--- src/rtl/pipe_ctrl.sv ---
// Stall/flush sequencer for the five-stage pipeline: arbitrates stage stall requests,
// redirects the PC on MEM-stage exceptions/ERET, and drains a pending fetch afterwards.
module pipe_ctrl #(
  parameter logic [31:0] EXC_VECTOR = 32'hBFC00380,
  parameter logic [31:0] ERET_CODE  = 32'h0000000E
) (
  input  logic        clk,
  input  logic        rst,
  input  logic        stallreq_if,
  input  logic        stallreq_id,
  input  logic        stallreq_ex,
  input  logic        stallreq_mem,
  input  logic [31:0] except_type,
  input  logic [31:0] cp0_epc,
  input  logic        if_busy,
  output logic        pc_en,
  output logic        if_id_en,
  output logic        id_ex_en,
  output logic        ex_mem_en,
  output logic        mem_wb_en,
  output logic        if_id_flush,
  output logic        id_ex_flush,
  output logic        ex_mem_flush,
  output logic        mem_wb_flush,
  output logic        new_pc_valid,
  output logic [31:0] new_pc,
  output logic [31:0] stall_cycles
);

  localparam logic [0:0] ST_RUN   = 1'b0;
  localparam logic [0:0] ST_DRAIN = 1'b1;

  logic [0:0]  r_state;
  logic [0:0]  w_next_state;
  logic [31:0] r_stall_cycles;
  logic        w_count;

  always_comb begin
    pc_en        = 1'b1;
    if_id_en     = 1'b1;
    id_ex_en     = 1'b1;
    ex_mem_en    = 1'b1;
    mem_wb_en    = 1'b1;
    if_id_flush  = 1'b0;
    id_ex_flush  = 1'b0;
    ex_mem_flush = 1'b0;
    mem_wb_flush = 1'b0;
    new_pc_valid = 1'b0;
    new_pc       = '0;
    w_next_state = r_state;
    w_count      = 1'b0;

    if (rst) begin
      pc_en        = 1'b0;
      if_id_en     = 1'b0;
      id_ex_en     = 1'b0;
      ex_mem_en    = 1'b0;
      mem_wb_en    = 1'b0;
      if_id_flush  = 1'b1;
      id_ex_flush  = 1'b1;
      ex_mem_flush = 1'b1;
      mem_wb_flush = 1'b1;
      w_next_state = ST_RUN;
    end else if (r_state == ST_DRAIN) begin
      // The fetch returning from before the redirect is stale: keep discarding it.
      pc_en       = 1'b0;
      if_id_en    = 1'b0;
      if_id_flush = 1'b1;
      w_count     = 1'b1;
      if (!if_busy) w_next_state = ST_RUN;
    end else if (except_type != '0) begin
      pc_en        = 1'b0;
      if_id_en     = 1'b0;
      id_ex_en     = 1'b0;
      ex_mem_en    = 1'b0;
      mem_wb_en    = 1'b0;
      if_id_flush  = 1'b1;
      id_ex_flush  = 1'b1;
      ex_mem_flush = 1'b1;
      mem_wb_flush = 1'b1;
      new_pc_valid = 1'b1;
      new_pc       = (except_type == ERET_CODE) ? cp0_epc : EXC_VECTOR;
      w_next_state = if_busy ? ST_DRAIN : ST_RUN;
    end else if (stallreq_mem) begin
      pc_en        = 1'b0;
      if_id_en     = 1'b0;
      id_ex_en     = 1'b0;
      ex_mem_en    = 1'b0;
      mem_wb_en    = 1'b0;
      mem_wb_flush = 1'b1;
      w_count      = 1'b1;
    end else if (stallreq_ex) begin
      pc_en        = 1'b0;
      if_id_en     = 1'b0;
      id_ex_en     = 1'b0;
      ex_mem_en    = 1'b0;
      ex_mem_flush = 1'b1;
      w_count      = 1'b1;
    end else if (stallreq_id) begin
      pc_en       = 1'b0;
      if_id_en    = 1'b0;
      id_ex_en    = 1'b0;
      id_ex_flush = 1'b1;
      w_count     = 1'b1;
    end else if (stallreq_if) begin
      pc_en       = 1'b0;
      if_id_en    = 1'b0;
      if_id_flush = 1'b1;
      w_count     = 1'b1;
    end
  end

  always_ff @(posedge clk) begin
    if (rst) begin
      r_state        <= ST_RUN;
      r_stall_cycles <= '0;
    end else begin
      r_state <= w_next_state;
      if (w_count && (r_stall_cycles != '1)) r_stall_cycles <= r_stall_cycles + 32'd1;
    end
  end

  assign stall_cycles = r_stall_cycles;

endmodule

--- config.mk ---
export PLATFORM = ihp-sg13g2
export DESIGN_NAME = pipe_ctrl
export DESIGN_NICKNAME = d
export VERILOG_FILES = /design/src/rtl/pipe_ctrl.sv
export SDC_FILE = /design/constraint.sdc
export NUM_CORES = 1
export LEC_CHECK = 0
export BUFFER_PORTS_ARGS = -buffer_cell sg13g2_buf_2
export CAP_MARGIN = 20
export CORE_ASPECT_RATIO = 1.4
export CORE_MARGIN = 25
export CORE_UTILIZATION = 42
export DETAILED_ROUTE_END_ITERATION = 12
export GPL_TIMING_DRIVEN = 0
export PLACE_DENSITY_LB_ADDON = 0.2
export SLEW_MARGIN = 20
export SYNTH_ARGS = -nofsm -noshare
export SYNTH_HDL_FRONTEND = slang
export SYNTH_SLANG_ARGS = --single-unit
export TNS_END_PERCENT = 100
--- constraint.sdc ---
create_clock -name clk -period 2.25 [get_ports clk]
set_input_delay 0.3375 -clock clk [delete_from_list [all_inputs] [get_ports clk]]
set_output_delay 0.3375 -clock clk [all_outputs]
set_load 0.02 [all_outputs]
==> results of run 1 <==
Yosys cell counts:
master	count	area share, %
or4_1	1	0.35
nor2_2	1	0.26
nand2_2	1	0.26
tiehi	1	0.17
dfrbpq_1	33	39
nand3_1	22	4.8
a21o_1	5	1.5
nor3_1	5	1.1
and3_1	5	1.5
a21oi_1	36	7.8
nor2b_1	9	1.9
nor2_1	20	3.5
nand2b_1	1	0.22
and4_1	12	4.1
buf_1	17	2.9
nand4_1	8	2.1
buf_2	2	0.43
a221oi_1	2	0.69
inv_1	22	2.9
xnor2_1	4	1.4
nand2_1	10	1.7
buf_8	1	0.56
or2_1	2	0.43
nor4_1	3	0.78
or3_1	12	3.6
nor4_2	4	2.1
mux2_1	9	3.9
o21ai_1	16	3.5
and2_1	33	7.1
sequential cells by signal, indices dropped and copies added (netlist names):
| signal | cells |
|---|---|
| stall_cycles | 32 |
| r_state | 1 |
layout make-up:
| type | count | area (um^2) | area share, % |
|---|---|---|---|
| Buffer | 20 | 165 | 2.75 |
| Clock inverter | 7 | 38.1 | 0.633 |
| Multi-Input combinational cell | 221 | 2290 | 38.1 |
| Sequential cell | 33 | 1620 | 26.9 |
| Inverter | 22 | 120 | 1.99 |
| Timing Repair Buffer | 159 | 1420 | 23.5 |
| Tie cell | 33 | 240 | 3.98 |
| Clock buffer | 9 | 131 | 2.17 |
metrics by stage:
stage          cells  instance area, um^2  setup WS, ps
2_1_floorplan    329                 4430           508
3_3_place_gp     473                 5740           321
3_5_place_dp     488                 5850           203
4_1_cts          504                 6010           190
5_1_grt          504                 6010          45.5
6_report         504                 6010           234
worst paths after layout:
check,endpoint,from,depth (start not counted)
min,r_state,if_busy,3
min reg2reg,stall_cycles[31],stall_cycles[31],2
max reg2reg,stall_cycles[18],stall_cycles[1],10
max,new_pc[5],except_type[26],10
cells by family after synthesis:
family,count (synthesis),synth area share (%)
XOR/XNOR,4,1.38
multiplexers,9,3.89
AND/OR/NAND/NOR,149,35.8
buffers and inverters,42,6.78
flip-flops,33,38.5
other,1,0.173
AO/OA/AOI/OAI,59,13.4
power by group through the flow:
stage,sequential (mW),combinational [mW],clock [mW]
after global routing,0.796,0.137,0.344
after floorplan,0.808,0.0475,0
final,0.797,0.122,0.306
after global placement,0.807,0.114,0
after CTS,0.797,0.123,0.316
after detailed placement,0.807,0.122,0
per-layer routing:
layer	share of wire (%)	vias up	track usage [%]	routed length (um)
Metal1	-	1440	-	-
Metal2	48	1186	19.0	6210
Metal3	47	67	12.1	6000
Metal4	5.0	3	0.502	639
Metal5	0.16	-	0	20
worst register-to-register path, stage delays in order (launching register included):
cell	delay [ps]
dfrbpq_1	240
and3_1	220
and2_1	110
buf_1	140
nand3_1	140
a221oi_1	150
buf_2	170
buf_8	90
buf_1	160
nand3_1	120
a21oi_1	80
==> flow_summary.yaml, run 1 <==
run_status:
  status: "complete, no violations"
sta:
  hold_viol: 0
  worst_slew_pin_slew_ps: 208
  setup_viol: 0
  setup_tns_ps: 0
  drv_fanout: 0
  max_slew_margin_pct: 91.7
  min_period_over_period_pct: 89.6
  fin_crit_ps: 2020
  clock_skew_ps: 6.56
  max_freq_mhz: 496
  drv_slew: 0
  rsz0062_at_grt: "no"
  holdWs_ps: 271
layout:
  drive_gt1_share_pct: 32.1
  layout_common_cells: "146 x buf_2, 36 x a21oi_1, 33 x and2_1, 33 x dfrbpq_1, 33 x tiehi"
  antennaDiodeCount: 0
  nFillCells: 550
  layout_commonest_cell: "buf_2"
  fin_util_pct: 63.1
  fin_nets: 570
  area_growth_pct: 43.3
logic_synthesis:
  yosysWarnings: 1
  syn_avg_cell_area_um2: 14.1
  syn_inst: 297
  synth-seq-cells: 33
  synth_seq_area_share_pct: 38.5
  synth.distinct_cells: 29
  syn_area_um2: 4200
placement:
  io_buffers: 144
  hpwlAfterDp_um: 11200
  gp_congestion: 0.630
route:
  via_per_inst: 5.35
  drt_first_pass_iters: 4
  wl_um: 12900
  dr.first_iter.drc_count: 102
  vias: 2696
  ant_nets: 0
  wl_per_cell_um: 25.5
  drc: 0
floorplanning:
  taps: 0
  rows: 30
  ioPinCount: 145
  initial_core_util_pct: 44.1
  die_h_um: 168
  core_area_um2: 9530
  die_w_um: 135
  dieArea_um2: 22600
power:
  clockPowerShare_pct: 25.0
  power_mw: 1.23
  p_int_mw: 1.01
  comb_power_share_pct: 10.0
  power.switching_mw: 0.220
  p_sw_share_pct: 17.9
  seq_power_share_pct: 65.0
  p_leak_nw: 245
  powerDensity_nw_per_um2: 204
  peakVddDrop_uv: 1850
clock_tree:
  clock_latency_ps: 220
  path_clk_slew_ps: 40
  clock-root-buffer: "buf_4"
  clock_sinks: 33
  post-cts-setup-buffers: 0
  ctsLongestPathBuffers: 2
  cts-buffers-inserted: 9
  htree_num_levels: 3
  post_cts_resized: 0
  cts_tree: "built"
  cts_hold_buf: 0
critical_path:
  path_buf_inv: 4
  critPathSlowestCell: "and4_1"
  endpoint_kind: "primary output"
  critPathMaxFanout: 8
  cp.required_ps: 1910
  crit_arrival_ps: 1680
  rrSetupSlack_ps: 490
  path_delay_family: "simple AND/OR/NAND/NOR gates"
  worstPathCellList: "buf_2 > nor4_1 > and4_1 > and2_1 > and4_1 > and2_1 > buf_1 > buf_1 > and2_1 > buf_2"
  cpPeakStageDelay_ps: 210
  worst-setup-path-type: "in -> out"
  worstSetupStartpointType: "primary input"
  path_common_cell: "and2_1"
global_routing:
  grt_pass1_wl_um: 19100
  overflow: 0
  grt.total_usage_pct: 7.74
  antenna_found_initial: 0
  grt_pass1_vias: 2640
  grt_max_degree: 9
flow_run:
  maxCapViolCount: 0
min_path:
  hold_class: "in -> reg"
Note: power is estimated with default switching activity, not from simulation.
==> inputs of run 2 (changes only) <==
--- a/config.mk
+++ b/config.mk
@@ -7,7 +7,6 @@
 export LEC_CHECK = 0
 export BUFFER_PORTS_ARGS = -buffer_cell sg13g2_buf_2
 export CAP_MARGIN = 20
-export CORE_ASPECT_RATIO = 1.4
 export CORE_MARGIN = 25
 export CORE_UTILIZATION = 42
 export DETAILED_ROUTE_END_ITERATION = 12
==> run 2 against run 1 <==
Net effect:
- worst setup slack worse by 59 ps
- hold slack worse by 6.3 ps
- via count is 0.33% higher
- power is 0.33% higher
- clock power hardly changed
- maximum frequency is 2.9% lower
- global-route usage is 0.19 points higher
- design area stayed put
- non-clock buffer count stayed put
- first-iteration DRC count is 64% higher
- clock skew hardly changed
- wire length is 2.1% higher
==> flow_summary.yaml, run 2 (synthesis gave the netlist of run 1 again) <==
sta:
  fin_ws_ps: 174
  hold_viol: 0
  drv_slew: 0
  setup_viol: 0
  max_slew_margin_pct: 90.9
  min_period_over_period_pct: 92.2
  rsz0062_at_grt: "no"
  max_freq_mhz: 482
  drv_fanout: 0
  fin_crit_ps: 2080
  holdWs_ps: 265
  clock_skew_ps: 6.12
  worst_slew_pin_slew_ps: 228
  setup_tns_ps: 0
power:
  p_leak_nw: 262
  seq_power_share_pct: 64.8
  p_int_mw: 1.01
  p_sw_share_pct: 18.2
  power.switching_mw: 0.224
  power_mw: 1.23
  powerDensity_nw_per_um2: 205
  comb_power_share_pct: 10.1
  clockPowerShare_pct: 25.1
  peakVddDrop_uv: 2890
clock_tree:
  clock-root-buffer: "buf_4"
  ctsLongestPathBuffers: 2
  clock_sinks: 33
  cts_tree: "built"
  cts_hold_buf: 0
  post_cts_resized: 0
  htree_num_levels: 3
  post-cts-setup-buffers: 0
  cts-buffers-inserted: 9
  clock_latency_ps: 230
  path_clk_slew_ps: 40
placement:
  post_dp_cell_area_um2: 5850
  io_buffers: 144
  dp.cells: 488
  gp_congestion: 0.651
  hpwlAfterDp_um: 11300
  pre_cts_ws_ps: 181
layout:
  drive_gt1_share_pct: 32.1
  antennaDiodeCount: 0
  area_growth_pct: 43.3
  fin_util_pct: 61.6
  largest_reg_flops: 32
  layout_common_cells: "146 x buf_2, 36 x a21oi_1, 33 x and2_1, 33 x dfrbpq_1, 33 x tiehi"
  fin_area_um2: 6010
  layout_commonest_cell: "buf_2"
  fin_cells: 504
  fin_nets: 570
  nFillCells: 551
route:
  wl_um: 13100
  ant_nets: 0
  drc: 0
  vias: 2705
  drt_first_pass_iters: 4
  wl_per_cell_um: 26.1
  via_per_inst: 5.37
  dr.first_iter.drc_count: 167
flow_run:
  maxCapViolCount: 0
global_routing:
  grt_pass1_wl_um: 19100
  grt_max_degree: 9
  grt.total_usage_pct: 7.93
  overflow: 0
  antenna_found_initial: 0
  grt_pass1_vias: 2608
critical_path:
  cp.required_ps: 1910
  worstSetupStartpointType: "primary input"
  endpoint_kind: "primary output"
  worst-setup-path-type: "in -> out"
  critPathMaxFanout: 8
  crit_arrival_ps: 1740
floorplanning:
  taps: 0
  die_h_um: 150
  core_area_um2: 9770
  die_w_um: 150
  dieArea_um2: 22500
  ioPinCount: 145
  initial_core_util_pct: 43.0
  rows: 26
min_path:
  hold_class: "in -> reg"
run_status:
  status: "complete, no violations"
## run 2: cell counts in the layout (fill, tap and decap cells not counted)
No cell type changed its count.
## run 2: layout make-up
| cell class | instances | area [um^2] | share of cell area, % |
|---|---|---|---|
| Clock buffer | 9 | 131 | 2.17 |
| Buffer | 20 | 165 | 2.75 |
| Sequential cell | 33 | 1620 | 26.9 |
| Inverter | 22 | 120 | 1.99 |
| Clock inverter | 7 | 38.1 | 0.633 |
| Multi-Input combinational cell | 221 | 2290 | 38.1 |
| Timing Repair Buffer | 159 | 1420 | 23.5 |
| Tie cell | 33 | 240 | 3.98 |
## run 2: power by group through the flow
stage                     registers (mW)  clock network, mW  logic [mW]
after floorplan                    0.808                  0      0.0475
after global placement             0.807                  0       0.115
after detailed placement           0.807                  0       0.122
after CTS                          0.797              0.316       0.123
after global routing               0.796              0.345       0.137
final                              0.797              0.309       0.124
## run 2: worst max-delay path, cell delays in order
cell and delay [ps]:
buf_2 60, nor4_1 190, and4_1 220, and2_1 130
and4_1 220, and2_1 120, buf_1 100, buf_1 150
and2_1 120, buf_2 100
## run 2: metal layers
metal	GRT usage [%]	routed length (um)
Metal4	0	202
Metal5	0	0
Metal3	11.4	5360
Metal2	21.6	7580
## run 2: final timing paths
kind	start	to	slack (ps)	cells past startpoint
worst max-delay path	except_type[20]	new_pc[1]	170	10
worst min-delay path	if_busy	r_state	260	3
worst max register to register	stall_cycles[1]	stall_cycles[15]	500	10
worst min register to register	stall_cycles[10]	stall_cycles[10]	340	2
